## src/rtl/fft_pkg.sv

```systemverilog
// Shared definitions for the FFT peak detector slice.
// Widths, bin count, FSM state encoding, the sideband tag carried
// alongside each bin through the magnitude pipeline, and the
// abs / alpha-max-beta-min helper functions.
package fft_pkg;

  localparam int BIN_W = 16;
  localparam int MAG_W = 17;
  localparam int IDX_W = 3;
  localparam int NBINS = 8;
  localparam int ABS_W = BIN_W - 1;

  // Frame-alignment FSM encoding
  localparam logic [0:0] SYNC  = 1'b0;
  localparam logic [0:0] ACCUM = 1'b1;

  typedef struct packed {
    logic [IDX_W-1:0] idx;
    logic             first;  // opens a frame, reloads the tracker
    logic             last;   // closes a frame, triggers a report
  } bin_tag_t;

  // Absolute value; the single unrepresentable case (-2^15) saturates
  // so the result always fits in BIN_W-1 bits.
  function automatic logic [ABS_W-1:0] abs_sat(input logic signed [BIN_W-1:0] x);
    logic [BIN_W-1:0] n;
    if (x == {1'b1, {(BIN_W-1){1'b0}}}) return {ABS_W{1'b1}};
    n = x[BIN_W-1] ? (~x + BIN_W'(1)) : x;
    return n[ABS_W-1:0];
  endfunction

  // max + min/2; worst case 32767 + 16383 fits in MAG_W bits.
  function automatic logic [MAG_W-1:0] amb_mag(input logic [ABS_W-1:0] a,
                                               input logic [ABS_W-1:0] b);
    logic [ABS_W-1:0] mx, mn;
    mx = (a > b) ? a : b;
    mn = (a > b) ? b : a;
    return {2'b00, mx} + {3'b000, mn[ABS_W-1:1]};
  endfunction

endpackage

```

## src/rtl/fft_peak_detector_if.sv

```systemverilog
// Bus between the FFT output serializer and the peak detector.
// master: source side (drives the bin stream, observes the report).
// slave : detector side (consumes bins, drives peak report / status).
//   in_valid, bin_re, bin_im, bin_index      : serialized FFT bins
//   peak_valid, peak_index, peak_mag         : per-frame peak report
//   detected, seq_err                        : debounced flag, order error pulse
interface fft_peak_detector_if;
  import fft_pkg::*;

  logic                    in_valid;
  logic signed [BIN_W-1:0] bin_re;
  logic signed [BIN_W-1:0] bin_im;
  logic [IDX_W-1:0]        bin_index;
  logic                    peak_valid;
  logic [IDX_W-1:0]        peak_index;
  logic [MAG_W-1:0]        peak_mag;
  logic                    detected;
  logic                    seq_err;

  modport master (
    output in_valid, bin_re, bin_im, bin_index,
    input  peak_valid, peak_index, peak_mag, detected, seq_err
  );

  modport slave (
    input  in_valid, bin_re, bin_im, bin_index,
    output peak_valid, peak_index, peak_mag, detected, seq_err
  );

endinterface

```

## src/rtl/fft_bin_mag.sv

```systemverilog
// Two-stage magnitude pipeline for one FFT bin.
//   stage 1: saturating abs of re / im
//   stage 2: alpha-max-beta-min magnitude
// The bin tag (index, first/last) rides along unchanged.
// Ports: clk, rst (sync, active high), in_valid/re/im/tag_in in,
//        out_valid/mag/tag_out out (two cycles later).
module fft_bin_mag
  import fft_pkg::*;
(
  input  logic                    clk,
  input  logic                    rst,
  input  logic                    in_valid,
  input  logic signed [BIN_W-1:0] re,
  input  logic signed [BIN_W-1:0] im,
  input  bin_tag_t                tag_in,
  output logic                    out_valid,
  output logic [MAG_W-1:0]        mag,
  output bin_tag_t                tag_out
);

  localparam int STAGES = 2;

  logic [STAGES:1]  vld_pipe;
  logic [ABS_W-1:0] abs_re, abs_im;
  bin_tag_t         tag_s1;

  always_ff @(posedge clk) begin
    if (rst) begin
      vld_pipe <= '0;
      abs_re   <= '0;
      abs_im   <= '0;
      tag_s1   <= '0;
      mag      <= '0;
      tag_out  <= '0;
    end else begin
      vld_pipe <= {vld_pipe[STAGES-1:1], in_valid};
      abs_re   <= abs_sat(re);
      abs_im   <= abs_sat(im);
      tag_s1   <= tag_in;
      mag      <= amb_mag(abs_re, abs_im);
      tag_out  <= tag_s1;
    end
  end

  assign out_valid = vld_pipe[STAGES];

endmodule

```

## src/rtl/fft_peak_detector.sv

```systemverilog
// Per-frame peak finder on the serialized FFT output stream.
// Aligns to 8-bin frames (SYNC/ACCUM), computes a magnitude per bin,
// tracks the strongest bin of each complete frame and debounces a
// tone-present flag over consecutive frames.
// Ports: clk, rst (sync, active high), bus (slave side of
//        fft_peak_detector_if: bin stream in, report/status out).
module fft_peak_detector
  import fft_pkg::*;
#(
  parameter logic [MAG_W-1:0] THRESH        = 17'd4096,
  parameter int               DETECT_FRAMES = 3,
  parameter bit               IGNORE_DC     = 1'b1
) (
  input logic                 clk,
  input logic                 rst,
  fft_peak_detector_if.slave  bus
);

  localparam logic [3:0]       DF   = 4'(DETECT_FRAMES);
  localparam logic [IDX_W-1:0] LAST = IDX_W'(NBINS - 1);

  // ---------------- frame alignment FSM ----------------
  logic [0:0]       state, state_d;
  logic [IDX_W-1:0] nxt_idx, nxt_d;
  logic             accept, bad;
  bin_tag_t         tag_in;

  always_comb begin
    state_d      = state;
    nxt_d        = nxt_idx;
    accept       = 1'b0;
    bad          = 1'b0;
    tag_in       = '0;
    tag_in.idx   = bus.bin_index;
    if (bus.in_valid) begin
      bad = (state == ACCUM) && (bus.bin_index != nxt_idx);
      if (state == SYNC || bad) begin
        // An out-of-order 0 is a valid frame start on its own.
        if (bus.bin_index == '0) begin
          accept       = 1'b1;
          tag_in.first = 1'b1;
          state_d      = ACCUM;
          nxt_d        = IDX_W'(1);
        end else begin
          state_d = SYNC;
        end
      end else begin
        accept = 1'b1;
        nxt_d  = bus.bin_index + IDX_W'(1);
        if (bus.bin_index == LAST) begin
          tag_in.last = 1'b1;
          state_d     = SYNC;
        end
      end
    end
  end

  always_ff @(posedge clk) begin
    if (rst) begin
      state       <= SYNC;
      nxt_idx     <= '0;
      bus.seq_err <= 1'b0;
    end else begin
      state       <= state_d;
      nxt_idx     <= nxt_d;
      bus.seq_err <= bad;
    end
  end

  // ---------------- magnitude pipeline ----------------
  logic             m_vld;
  logic [MAG_W-1:0] m_mag;
  bin_tag_t         m_tag;

  fft_bin_mag u_mag (
    .clk       (clk),
    .rst       (rst),
    .in_valid  (accept),
    .re        (bus.bin_re),
    .im        (bus.bin_im),
    .tag_in    (tag_in),
    .out_valid (m_vld),
    .mag       (m_mag),
    .tag_out   (m_tag)
  );

  // ---------------- peak tracker ----------------
  // A flushed frame never delivers its 'last' bin, and the next frame's
  // 'first' bin reloads the tracker, so no explicit flush is needed.
  logic [MAG_W-1:0] trk_mag, eff_mag, new_mag;
  logic [IDX_W-1:0] trk_idx, new_idx;
  logic             take;

  assign eff_mag = (IGNORE_DC && m_tag.idx == '0) ? '0 : m_mag;
  assign take    = m_tag.first || (eff_mag > trk_mag);  // strict: ties keep lower index
  assign new_mag = take ? eff_mag   : trk_mag;
  assign new_idx = take ? m_tag.idx : trk_idx;

  always_ff @(posedge clk) begin
    if (rst) begin
      trk_mag        <= '0;
      trk_idx        <= '0;
      bus.peak_valid <= 1'b0;
      bus.peak_index <= '0;
      bus.peak_mag   <= '0;
    end else begin
      bus.peak_valid <= 1'b0;
      if (m_vld) begin
        trk_mag <= new_mag;
        trk_idx <= new_idx;
        if (m_tag.last) begin
          bus.peak_valid <= 1'b1;
          bus.peak_index <= new_idx;
          bus.peak_mag   <= new_mag;
        end
      end
    end
  end

  // ---------------- debounce ----------------
  logic [3:0] hit_cnt, miss_cnt, hit_nxt, miss_nxt;
  logic       hit;

  assign hit      = bus.peak_mag >= THRESH;
  assign hit_nxt  = (hit_cnt  >= DF) ? DF : hit_cnt  + 4'd1;
  assign miss_nxt = (miss_cnt >= DF) ? DF : miss_cnt + 4'd1;

  always_ff @(posedge clk) begin
    if (rst) begin
      hit_cnt      <= '0;
      miss_cnt     <= '0;
      bus.detected <= 1'b0;
    end else if (bus.peak_valid) begin
      if (hit) begin
        hit_cnt  <= hit_nxt;
        miss_cnt <= '0;
        if (hit_nxt == DF) bus.detected <= 1'b1;
      end else begin
        miss_cnt <= miss_nxt;
        hit_cnt  <= '0;
        if (miss_nxt == DF) bus.detected <= 1'b0;
      end
    end
  end

endmodule

```

## src/flat_wrapper.sv

```systemverilog
// flat-port wrapper written by rule: the top's interface ports become plain ports
module fft_peak_detector_flat import fft_pkg::*;
#(
  parameter logic [MAG_W-1:0] THRESH        = 17'd4096,
  parameter int               DETECT_FRAMES = 3,
  parameter bit               IGNORE_DC     = 1'b1
)
  (clk, rst, bus_in_valid, bus_bin_re, bus_bin_im, bus_bin_index, bus_peak_valid, bus_peak_index, bus_peak_mag, bus_detected, bus_seq_err);
  fft_peak_detector_if bus_i ();
  input logic clk;
  input logic rst;
  input wire logic [$bits(bus_i.in_valid)-1:0] bus_in_valid;
  input wire logic [$bits(bus_i.bin_re)-1:0] bus_bin_re;
  input wire logic [$bits(bus_i.bin_im)-1:0] bus_bin_im;
  input wire logic [$bits(bus_i.bin_index)-1:0] bus_bin_index;
  output wire logic [$bits(bus_i.peak_valid)-1:0] bus_peak_valid;
  output wire logic [$bits(bus_i.peak_index)-1:0] bus_peak_index;
  output wire logic [$bits(bus_i.peak_mag)-1:0] bus_peak_mag;
  output wire logic [$bits(bus_i.detected)-1:0] bus_detected;
  output wire logic [$bits(bus_i.seq_err)-1:0] bus_seq_err;
  assign bus_i.in_valid = bus_in_valid;
  assign bus_i.bin_re = bus_bin_re;
  assign bus_i.bin_im = bus_bin_im;
  assign bus_i.bin_index = bus_bin_index;
  assign bus_peak_valid = bus_i.peak_valid;
  assign bus_peak_index = bus_i.peak_index;
  assign bus_peak_mag = bus_i.peak_mag;
  assign bus_detected = bus_i.detected;
  assign bus_seq_err = bus_i.seq_err;
  fft_peak_detector #(.THRESH(THRESH), .DETECT_FRAMES(DETECT_FRAMES), .IGNORE_DC(IGNORE_DC)) u_core (.clk(clk), .rst(rst), .bus(bus_i));
endmodule
```

## config.mk

```make
export PLATFORM = ihp-sg13g2
export DESIGN_NAME = fft_peak_detector_flat
export DESIGN_NICKNAME = d
export VERILOG_FILES = /design/src/rtl/fft_pkg.sv /design/src/rtl/fft_peak_detector_if.sv /design/src/rtl/fft_bin_mag.sv /design/src/rtl/fft_peak_detector.sv /design/src/flat_wrapper.sv
export SDC_FILE = /design/constraint.sdc
export NUM_CORES = 1
export LEC_CHECK = 0
export ABC_AREA = 1
export BUFFER_PORTS_ARGS = -buffer_cell sg13g2_buf_2
export CORE_UTILIZATION = 48
export DETAILED_ROUTE_END_ITERATION = 10
export PLACE_DENSITY = 0.74
export SLEW_MARGIN = 20
export SYNTH_ARGS = -nofsm -noshare
export SYNTH_HDL_FRONTEND = slang
export SYNTH_SLANG_ARGS = --single-unit
```

## constraint.sdc

```tcl
create_clock -name clk -period 3.3 [get_ports clk]
set_clock_uncertainty 0.15 [all_clocks]
set_input_delay 0.66 -clock clk [delete_from_list [all_inputs] [get_ports clk]]
set_output_delay 0.66 -clock clk [all_outputs]
set_load 0.02 [all_outputs]
```

-- Word-level counts from Yosys, hierarchy flattened
Index checks and enable logic that the tools add are counted.
- bits in latches: 0
- output and inout bits: 23
- memories: 0
- RAM bits: 0
- input port bits: 38
- register bits after elaboration: 114
- ROM bits: 0
- logic and storage cells: 92
- bitwise gates (word level): 6
- order comparisons: 5
- add/sub/neg operators: 6
- div/mod/pow operators: 0
- muxes and demuxes: 30
- $mul: 0
- shift operators: 0
- equality and inequality tests: 8
- reduce and logical (&&, ||, !) cells: 15
- operators by type and width (cell ; count):
    2-to-1 mux 15 bit ; 8
    2-to-1 mux 17 bit ; 2
    equality test 16 bit (second input constant) ; 2
    adder 15 x 2 -> 15 bit (second input constant) ; 2
    NOT 15 bit ; 2
    >= comparator 17 x 13 -> 1 bit (second input constant) ; 1
    > comparator 17 bit ; 1
    adder 15 x 14 -> 16 bit ; 1
    2-to-1 mux 4 bit ; 4
    > comparator 15 bit ; 1
    2-to-1 mux 1 bit ; 13
    2-to-1 mux 3 bit ; 3
    adder 4 x 1 -> 4 bit (second input constant) ; 2
    equality test 4 x 2 -> 1 bit (second input constant) ; 2
    >= comparator 4 x 2 -> 1 bit (second input constant) ; 2
    zero test 3 bit ; 2
    AND reduction 2 bit ; 3
    OR reduction 3 bit ; 2
    != test 2 bit (second input constant) ; 2
    NOT 1 bit ; 4
    nonzero test 2 bit ; 2
    OR reduction 2 bit ; 2
    adder 3 x 1 -> 3 bit (second input constant) ; 1
    equality test 3 bit (second input constant) ; 1
    other kinds (4) ; 5

-- Longest topological paths before layout
Gate-level depths: netlist of the first run.
- depth after elaboration: 5
- depth in mapped cells: 37
- depth with buffers taken out: 36

-- Hierarchy
A second synthesis of the first run with hierarchy kept.
- cells, all modules: 877
- area total of the unflattened synthesis: 12337.6 um2
- modules (own cells, without submodules) (module ; area an instance (um2) ; seq. area each (um2) ; instances ; cells an instance):
    fft_bin_mag ; 6535.3 ; 2841.4 ; 1 ; 478
    fft_peak_detector ; 5802.3 ; 2498.4 ; 1 ; 399

-- Worst setup path after synthesis of the first run
OpenSTA, ideal clock, no wires.
- path type: register to register
- start: register u_core.u_mag.abs_re[1]
- end: register u_core.u_mag.mag[14]
- setup time: 0.120 ns
- cell stages (with the launch flop): 35
- period minus slack after synthesis: 2.327 ns
- arrival: 2.057 ns
- slack: 0.973 ns
- buffers on the path: 2
- required time: 3.030 ns
- cells stage by stage: dfrbpq_1 -> inv_4 -> nand2_2 -> nand2_2 -> nand2_2 -> nand2_2 -> nand2_2 -> nand2_2 -> nand2_2 -> nand2_2 -> nand2_2 -> nand2_2 -> nand2_2 -> nand2_2 -> nand2_2 -> nand2_2 -> buf_8 -> buf_8 -> o21ai_1 -> xor2_1 -> nand2_2 -> nand3_1 -> nand3_1 -> nand2_2 -> nand2_2 -> nand2_2 -> nand2_2 -> nand2_2 -> nand2_2 -> nand2_2 -> nand2_2 -> nand2_2 -> nand2_1 -> nand2_1 -> nor2b_1
- longest elaborated chain between the ends: 3
- elaborated cells between the ends (all ways): 4
- classes of those cells: add/sub: 1; order compare: 1; mux: 2
- RTL lines (element ; line ; text):
    start: declaration ; fft_bin_mag.sv:24 ; logic [ABS_W-1:0] abs_re, abs_im;
    start signal: assignment ; fft_bin_mag.sv:37 ; abs_re <= abs_sat(re);
    > comparator 15 bit ; fft_pkg.sv:36, fft_pkg.sv:37 ;
    2-to-1 mux 15 bit, on equally long branches ; fft_pkg.sv:36, fft_pkg.sv:37 ;
    adder 15 x 14 -> 16 bit * ; fft_pkg.sv:38 ; return {2'b00, mx} + {3'b000, mn[ABS_W-1:1]};
    end signal: assignment ; fft_bin_mag.sv:40 ; mag <= amb_mag(abs_re, abs_im);
    end: declaration ; fft_bin_mag.sv:17 ; output logic [MAG_W-1:0] mag,
Mark *: on every way between the ends. The rest lies on a longest branch, timed or not.
A chain may end at the register's enable or synchronous reset.

-- Final worst setup path of the first run
- start: register u_core.u_mag.abs_re[14]
- end: register u_core.u_mag.mag[13]
Same word-level chain as after synthesis.

==> flow_summary_export.csv, run 1 <==
group,metric,value,unit
outcome,status,"complete, but fails checks",
outcome,violations,"fanout limit",
synth,synthCells,821,
placement,portBuffers,60,
cts,clockBufferDepth,2,
power,power,3590,uW
finish,syn2layout_area_growth,18.3,%
sta,setup-violations-final,0,
floorplanning,num_rows,40,
synth,synth_flop_cell,"dfrbpq_1",
sta,slew_headroom,83.8,%
cts,cts_resized,0,
synth,yosys.area.top_type,"dfrbpq_1",
floorplanning,core,0.0232,mm^2
synth,synth_area,0.0114,mm^2
floorplanning,num_io_pins,61,
hold_path,holdPathStages,1,
synth,ys_types,31,
synth,ys_ff_latch,109,
hold_path,worstHoldPathType,"flop to flop",
cts,cts_tree,"built",
global_route,grt_overflow,0,
sta,holdWs,111,ps
worst_setup_path,required,3320,ps
synth,syn_avg_cell_area,13.9,um^2
sta,fmax,358,MHz
synth,yosys-top-cells-count,"nand2_1 (122), a21oi_1 (111), dfrbpq_1 (109)",
sta,worst_pin_slew,406,ps
finish,fin_area,0.0135,mm^2
synth,synth_comb_area_leader,"simple AND/OR/NAND/NOR gates",
drt,routed_via_density,5.41,
sta,drv_fanout,1,
worst_setup_path,endpoint_kind,"flop",
worst_setup_path,arrival,2810,ps
synth,ys_warn_count,1,
finish,drive_gt1_share,12.0,%
global_route,grt_pass1_vias,5476,
worst_setup_path,path_class,"flop to flop",
cts,htree_levels,4,
drt,vias,5499,
synth,yosysTopAreaCellShare,46.7,%
floorplanning,initial_core_util,49.2,%
cts,ctsHoldBuffers,0,
placement,placedInstanceArea,0.0128,mm^2
drt,drt-total-wl,17900,um
run,maxCapViolCount,0,
sta,fin_crit,2800,ps
power,peakVddDrop,0.0143,V
cts,clk_transition_reported_paths,30,ps
floorplanning,tap_cells,0,
sta,rsz0062_at_grt,"false",
sta,period_share,84.7,%
worst_setup_path,crit_path_max_fanout,8,
drt,route.antenna.remaining_nets,0,
sta,tns,0,ps
drt,post-route-drc-count,0,
placement,hpwl,14200,um
finish,nets,1053,
drt,drt-pass1-iter-count,4,
cts,cts_buffers,17,
synth,synth_mux_area_share,0,%
power,leakage,0.669,uW
floorplanning,fp.dieW,189,um
synth,post-synth-top-count-cell,"nand2_1",
drt,drtIter0Drc,271,
worst_setup_path,reg2reg_depth,23,
synth,synth_compound_area_share,18.1,%
drt,wl_per_cell,17.6,um
global_route,antenna_found_initial,0,
floorplanning,dieHeight,189,um
global_route,grt_first_pass_wirelength,29900,um
placement,gp_congestion,0.521,
sta,drv_slew,0,
cts,cts.sinks,109,
cts,clock_latency,310,ps
worst_setup_path,cp-start-kind,"flop",
synth,synth_simple_gate_area_share,23.3,%
synth,synth.top_cells.by_area,"dfrbpq_1 (47%), a21oi_1 (8.8%), nand2_1 (7.7%)",
sta,hold_viol,0,
power,cellPowerDensity,265,mW/mm^2
synth,synthXorXnorAreaFrac,4.06,%
cts,post_cts.repair.setup_buffers,0,
global_route,grt.total_usage,6.94,%
global_route,grt_max_degree,17,
synth,synth-seq-area-share,46.7,%
finish,n_antenna_cell,0,
floorplanning,fp.dieArea,0.0358,mm^2
cts,root_buffer,"buf_8",
-- cells in the final DEF, fill, tap and decap left out, drive strengths merged --
cell type  synthesis  layout
a21o               3       3
a21oi            111     111
a221oi             3       3
a22oi             13      13
and2               5       5
and3               4       4
buf               35     119
dfrbpq           109     109
inv              104     107
nand2            156     156
nand2b            11      11
nand3             21      21
nand3b             3       3
nand4              4       4
nor2              67      67
nor2b             23      23
nor3              15      15
nor4               7       7
o21ai             92      92
or2                2       2
tiehi              1     109
xnor2             24      24
xor2               8       8
-- critical path, cell delays in order, from the launching register on --
cell and delay (ps):
dfrbpq_1 180, nor2_1 90, inv_1 60, nand2_1 50, nand3b_1 140, nor2_2 120
nand3_1 210, nand2_2 80, buf_1 160, buf_1 180, buf_1 180, buf_1 180
nor2_1 60, a21oi_1 90, nor2_1 70, nor2b_1 110, inv_1 60, nor2_1 60
nand3_1 120, nand2_1 70, nand2_2 60, nand2_2 40, nand3_1 70, a21oi_1 90
-- state kept, by name (all words and copies together), names as in the netlist --
name                   count
u_core.trk_idx             3
u_core.bus.peak_mag       17
u_core.bus.seq_err         1
u_core.hit_cnt             2
u_core.bus.detected        1
u_core.u_mag.abs_im       15
u_core.bus.peak_index      3
u_core.state               1
u_core.u_mag.mag          16
u_core.trk_mag            17
u_core.u_mag.tag_s1        5
u_core.u_mag.tag_out       5
u_core.u_mag.abs_re       15
u_core.bus.peak_valid      1
u_core.nxt_idx             3
u_core.u_mag.vld_pipe      2
u_core.miss_cnt            2
-- cell families after synthesis --
family,Yosys count
XOR/XNOR,32
flip-flops,109
other,1
AO/OA/AOI/OAI,222
buffers and inverters,139
AND/OR/NAND/NOR,318
-- area by class of cell --
| cell class | instances | area [um^2] |
|---|---|---|
| Fill cell | 1299 | 9700 |
| Clock inverter | 3 | 16.3 |
| Tie cell | 109 | 791 |
| Multi-Input combinational cell | 572 | 5200 |
| Timing Repair Buffer | 102 | 851 |
| Inverter | 104 | 581 |
| Clock buffer | 17 | 749 |
| Sequential cell | 109 | 5340 |
-- layer usage --
layer,routed length [um],vias up,global-route usage (%),share of wire (%)
Metal2,9640,2375,17.2,54
Metal3,7920,87,11.2,44
Metal5,0,-,0,0
Metal4,362,0,0,2.0
Metal1,-,3037,-,-
-- metrics by stage --
stage               setup WS, ps  std cells  util, %
floorplan                    973        929        -
global placement             670        996     54.9
detailed placement           547        996     54.9
CTS                          519       1016     58.2
global route                 186       1016     58.2
finish                       504       1016     58.2
-- report_power, final --
group | internal (uW) | switching (uW)
clock | 729 | 365
sequential | 1900 | 25.5
combinational | 198 | 368
-- path summary, 6_finish.rpt --
check                          startpoint                       to  slack [ps]
hold reg to reg    u_core.u_mag.tag_s1[1]  u_core.u_mag.tag_out[1]         110
setup reg to reg  u_core.u_mag.abs_re[14]     u_core.u_mag.mag[13]         500
setup / recovery  u_core.u_mag.abs_re[14]     u_core.u_mag.mag[13]         500
hold / removal     u_core.u_mag.tag_s1[1]  u_core.u_mag.tag_out[1]         110
Power figures use the tool's default switching activity.
==> run 2, diff against run 1 <==
ABC_AREA = 0   (was 1)
PLACE_DENSITY = 0.73   (was 0.74)
clock period = 2.6 ns   (was 3.3 ns; I/O delays follow)
==> flow_summary_export.csv, run 2 <==
group,metric,value,unit
outcome,status,"complete, but fails checks",
outcome,violations,"fanout limit",
cts,cts_tree,"built",
synth,yosysTopAreaCellShare,38.4,%
worst_setup_path,cp-start-kind,"flop",
sta,tns,0,ps
finish,fin_area,0.0157,mm^2
drt,drt-total-wl,22900,um
worst_setup_path,cp_top_family,"compound AO/OA/AOI/OAI gates",
cts,clockBufferDepth,2,
drt,vias,6359,
floorplanning,core,0.0283,mm^2
floorplanning,dieHeight,205,um
drt,route.antenna.remaining_nets,0,
worst_setup_path,path_common_cell,"o21ai_1",
finish,nets,1165,
worst_setup_path,required,2620,ps
synth,synth_flop_cell,"dfrbpq_1",
placement,portBuffers,60,
synth,synth_compound_area_share,14.0,%
synth,synth.top_cells.by_area,"dfrbpq_1 (38%), mux2_1 (6.4%), xnor2_1 (6.0%)",
worst_setup_path,path_class,"flop to flop",
global_route,grt_max_degree,17,
sta,setup-violations-final,0,
sta,fin_crit,2350,ps
synth,synth_simple_gate_area_share,23.0,%
sta,drv_fanout,1,
drt,wl_per_cell,20.3,um
global_route,grt.total_usage,7.56,%
floorplanning,num_rows,44,
power,leakage,0.856,uW
synth,post-synth-top-count-cell,"dfrbpq_1",
finish,n_antenna_cell,0,
finish,utilization,55.4,%
synth,synthXorXnorAreaFrac,9.07,%
placement,placedInstanceArea,0.0149,mm^2
sta,period_share,90.2,%
synth,synth_mux_area_share,6.53,%
drt,routed_via_density,5.64,
power,peakVddDrop,0.00616,V
worst_setup_path,cpMaxStageDelayCell,"dfrbpq_1",
cts,htree_levels,4,
cts,ctsHoldBuffers,0,
cts,clk_transition_reported_paths,30,ps
cts,cts.sinks,109,
global_route,grt_first_pass_wirelength,38300,um
synth,synthCells,952,
synth,synth_area,0.0139,mm^2
power,cellPowerDensity,299,mW/mm^2
floorplanning,fp.dieW,205,um
synth,yosys-top-cells-count,"dfrbpq_1 (109), nor2_1 (91), nand2_1 (88)",
global_route,antenna_found_initial,0,
sta,slew_headroom,85.8,%
placement,hpwl,18000,um
drt,drt-pass1-iter-count,4,
finish,top_regs,"u_core.bus.peak_mag x17, u_core.trk_mag x17, u_core.u_mag.mag x16",
synth,synth_comb_area_leader,"simple AND/OR/NAND/NOR gates",
floorplanning,initial_core_util,49.2,%
cts,clock_latency,300,ps
cts,cts_buffers,17,
run,maxCapViolCount,0,
finish,drive_gt1_share,9.22,%
synth,syn_avg_cell_area,14.6,um^2
synth,yosys.area.top_type,"dfrbpq_1",
synth,ys_types,37,
floorplanning,fp.dieArea,0.0421,mm^2
sta,drv_slew,0,
floorplanning,num_io_pins,61,
synth,synth-seq-area-share,38.4,%
global_route,grt_pass1_vias,6535,
cts,root_buffer,"buf_8",
worst_setup_path,slowest_delay,290,ps
worst_setup_path,cp_num_buf_inv,2,
worst_setup_path,arrival,2360,ps
floorplanning,tap_cells,0,
drt,drtIter0Drc,332,
synth,ys_ff_latch,109,
drt,post-route-drc-count,0,
global_route,grt_overflow,0,
hold_path,worstHoldPathType,"flop to flop",
finish,final_cell_mix,"dfrbpq_1 (109), tiehi (109), nor2_1 (91)",
worst_setup_path,crit_chain,"xnor2_1 -> a22oi_1 -> o21ai_1 -> and4_1 -> a221oi_1 -> o21ai_1 -> a221oi_1 -> or2_1 -> a22oi_1 -> buf_2 -> buf_8 -> mux2_1 -> o21ai_1",
worst_setup_path,crit_path_max_fanout,8,
sta,fmax,426,MHz
sta,rsz0062_at_grt,"false",
finish,syn2layout_area_growth,12.5,%
synth,ys_warn_count,1,
sta,hold_viol,0,
sta,worst_pin_slew,356,ps
placement,gp_congestion,0.558,
worst_setup_path,endpoint_kind,"flop",
run 2: cell types whose count changed in the layout (fill, tap and decap cells not counted), sizes merged, moves of 24 or more:
| cell | previous run | this run |
|---|---|---|
| nand2 | 156 | 91 |
| mux2 | 0 | 50 |
| inv | 107 | 64 |
| a21oi | 111 | 77 |
| xnor2 | 24 | 58 |
| buf | 119 | 148 |
| nor2 | 67 | 91 |
| o21ai | 92 | 68 |
run 2: what timing repair did:
| item | in CTS | in global routing |
|---|---|---|
| endpoints found under the hold margin | 0 | 0 |
| endpoints found under the setup margin | 0 | 2 |
| resized for setup | 0 | 1 |
| setup buffers | 0 | 2 |
run 2: through the flow:
step                hold slack (ps)  std cells  setup WS, ps  total power, uW
global placement               99.2       1106           175             3280
CTS                            95.2       1126           206             4710
finish                          106       1128           254             4690
floorplan                      96.4       1060           479             3190
global route                    101       1128          42.0             4880
detailed placement             99.7       1106           102             3300
run 2: area by class of cell:
class	count	area (um^2)
sequential	109	5340
timing repair buffer	131	1120
fill	1607	12600
clock buffer	17	749
tie	109	791
clock inverter	3	16.3
inverter	61	334
multi-input combinational	698	7320
run 2: worst paths after layout:
kind / start / end / slack, ps / depth (start not counted)
worst max register to register: u_core.u_mag.mag[4] / u_core.bus.peak_mag[5] / 250 / 13
worst max-delay path: u_core.u_mag.mag[4] / u_core.bus.peak_mag[5] / 250 / 13
worst min register to register: u_core.u_mag.tag_s1[2] / u_core.u_mag.tag_out[2] / 110 / 1
worst min-delay path: u_core.u_mag.tag_s1[2] / u_core.u_mag.tag_out[2] / 110 / 1
run 2: where the power goes:
group,switching (uW),total (uW),internal [uW]
sequential,79.0,2460,2380
clock,472,1400,925
combinational,424,829,405
total,975,4690,3710
run 2: layer usage:
metal | track usage [%] | routed length [um] | vias up
Metal5 | 0 | 0 | -
Metal1 | - | - | 3501
Metal4 | 0.0633 | 521 | 0
Metal3 | 11.8 | 9930 | 87
Metal2 | 19.2 | 12500 | 2771
run 2: kinds of logic after synthesis:
group	count (synthesis)
simple gates	369
xor+xnor	87
compound gates	192
other cells	1
flops	109
buf+inv	144
mux	50
==> run 3, diff against run 2 <==
--- a/config.mk
+++ b/config.mk
@@ -9,2 +9,3 @@
 export BUFFER_PORTS_ARGS = -buffer_cell sg13g2_buf_2
+export CORE_MARGIN = 20
 export CORE_UTILIZATION = 48
--- a/constraint.sdc
+++ b/constraint.sdc
@@ -4,2 +4,2 @@
 set_output_delay 0.52 -clock clk [all_outputs]
-set_load 0.02 [all_outputs]
+set_load 0.01 [all_outputs]
==> flow_summary_export.csv, run 3 (synthesis results as in run 2) <==
group,metric,value,unit
sta,rsz0062_at_grt,"false",
drt,route.antenna.remaining_nets,0,
placement,portBuffers,60,
sta,fmax,427,MHz
placement,hpwl,18100,um
global_route,grt.total_usage,7.06,%
hold_path,worstHoldPathType,"flop to flop",
global_route,antenna_found_initial,0,
power,power,4640,uW
finish,nets,1162,
finish,final.fill_count,1610,
worst_setup_path,arrival,2370,ps
cts,post_cts.repair.setup_buffers,0,
sta,fin_crit,2340,ps
drt,drt-total-wl,22600,um
global_route,grt_pass1_vias,6517,
worst_setup_path,rrSetupSlack,260,ps
worst_setup_path,crit_chain,"or3_1 -> nand2_2 -> a21oi_2 -> a21o_1 -> a221oi_1 -> nand3b_1 -> a221oi_1 -> or2_1 -> a22oi_1 -> buf_2 -> buf_1 -> mux2_1 -> o21ai_1",
sta,setup-violations-final,0,
worst_setup_path,rr_endpoint,"u_core.bus.peak_mag[13]",
sta,drv_slew,0,
drt,drt-pass1-iter-count,5,
cts,clk_transition_reported_paths,30,ps
power,cellPowerDensity,297,mW/mm^2
worst_setup_path,path_class,"flop to flop",
outcome,violations,"fanout limit",
hold_path,holdPathEnd,"u_core.u_mag.tag_out[0]",
worst_setup_path,cpMaxStageDelayCell,"or3_1",
floorplanning,fp.dieW,210,um
drt,drtIter0Drc,327,
worst_setup_path,cp-start-kind,"flop",
global_route,grt_first_pass_wirelength,37900,um
power,leakage,0.860,uW
worst_setup_path,r2r_start,"u_core.u_mag.tag_out[4]",
placement,gp_congestion,0.550,
sta,tns,0,ps
finish,top_regs,"u_core.bus.peak_mag x17, u_core.trk_mag x17, u_core.u_mag.mag x16",
hold_path,holdPathStages,1,
cts,htree_levels,4,
cts,clock_latency,300,ps
drt,wl_per_cell,20.1,um
cts,root_buffer,"buf_8",
outcome,status,"complete, but fails checks",
worst_setup_path,endpoint_kind,"flop",
cts,ctsHoldBuffers,0,
global_route,grt_overflow,0,
drt,post-route-drc-count,0,
worst_setup_path,path_common_cell,"a221oi_1",
run,maxCapViolCount,0,
floorplanning,core,0.0283,mm^2
finish,syn2layout_area_growth,12.0,%
sta,drv_fanout,1,
sta,hold_viol,0,
global_route,grt_max_degree,17,
drt,routed_via_density,5.72,
floorplanning,num_io_pins,61,
floorplanning,tap_cells,0,
sta,slew_headroom,90.5,%
hold_path,hp-start,"u_core.u_mag.tag_s1[0]",
cts,cts_resized,0,
floorplanning,dieHeight,210,um
sta,period_share,90.1,%
sta,worst_pin_slew,238,ps
cts,clockBufferDepth,2,
cts,cts_tree,"built",
worst_setup_path,required,2620,ps
power,peakVddDrop,0.00612,V
finish,final_cell_mix,"dfrbpq_1 (109), tiehi (109), nor2_1 (91)",
cts,cts.sinks,109,
drt,vias,6440,
finish,drive_gt1_share,8.53,%
floorplanning,initial_core_util,49.2,%
floorplanning,fp.dieArea,0.0442,mm^2
worst_setup_path,reg2reg_depth,13,
finish,n_antenna_cell,0,
cts,cts_buffers,17,
floorplanning,num_rows,44,
worst_setup_path,crit_path_max_fanout,7,
worst_setup_path,slowest_delay,260,ps
## run 3: critical path, delay by kind of cell, from the launching register on
kind,cells,cell delay [ps]
compound gates,6,770
simple gates,4,620
buf+inv,2,290
flops,1,200
mux,1,180
## run 3: layout make-up
| cell class | instances | area, um^2 | share of cell area (%) |
|---|---|---|---|
| multi-input cells | 698 | 7320 | 46.9 |
| clock inverters | 3 | 16.3 | 0.105 |
| flip-flops and latches | 109 | 5340 | 34.3 |
| tie cells | 109 | 791 | 5.08 |
| clock buffers | 17 | 749 | 4.81 |
| inverters | 61 | 334 | 2.14 |
| repair buffers | 128 | 1040 | 6.68 |
## run 3: how the worst max path moves through the flow
stage | startpoint | end | slack (ps)
after floorplan | bus_bin_im[0] | u_core.u_mag.abs_im[10] | 480
after global placement | bus_bin_re[0] | u_core.u_mag.abs_re[0] | 190
after detailed placement | bus_bin_re[0] | u_core.u_mag.abs_re[0] | 160
after CTS | u_core.u_mag.tag_out[4] | u_core.bus.peak_mag[11] | 240
after global routing | u_core.u_mag.tag_out[2] | u_core.bus.peak_mag[7] | 40
final | u_core.u_mag.tag_out[4] | u_core.bus.peak_mag[13] | 260
## run 3: per-stage QoR
stage	worst slack (ps)	instance area [um^2]	hold slack (ps)	cells	util (%)
floorplan	479	14700	96.4	1060	-
global placement	190	14800	98.4	1105	52.4
finish	256	15600	107	1125	55.2
CTS	242	15600	110	1125	55.2
detailed placement	163	14800	98.3	1105	52.4
global route	43.9	15600	121	1125	55.2
## run 3: power breakdown
| group | total (uW) | switching [uW] | internal (uW) |
|---|---|---|---|
| registers | 2460 | 81.1 | 2380 |
| clock network | 1380 | 452 | 924 |
| logic | 798 | 416 | 383 |
## run 3: routing by layer
metal | vias up | global-route usage [%] | routed length (um)
Metal5 | - | 0 | 102
Metal4 | 11 | 0 | 676
Metal3 | 127 | 11.0 | 9900
Metal2 | 2817 | 18.0 | 12000
Metal1 | 3485 | - | -
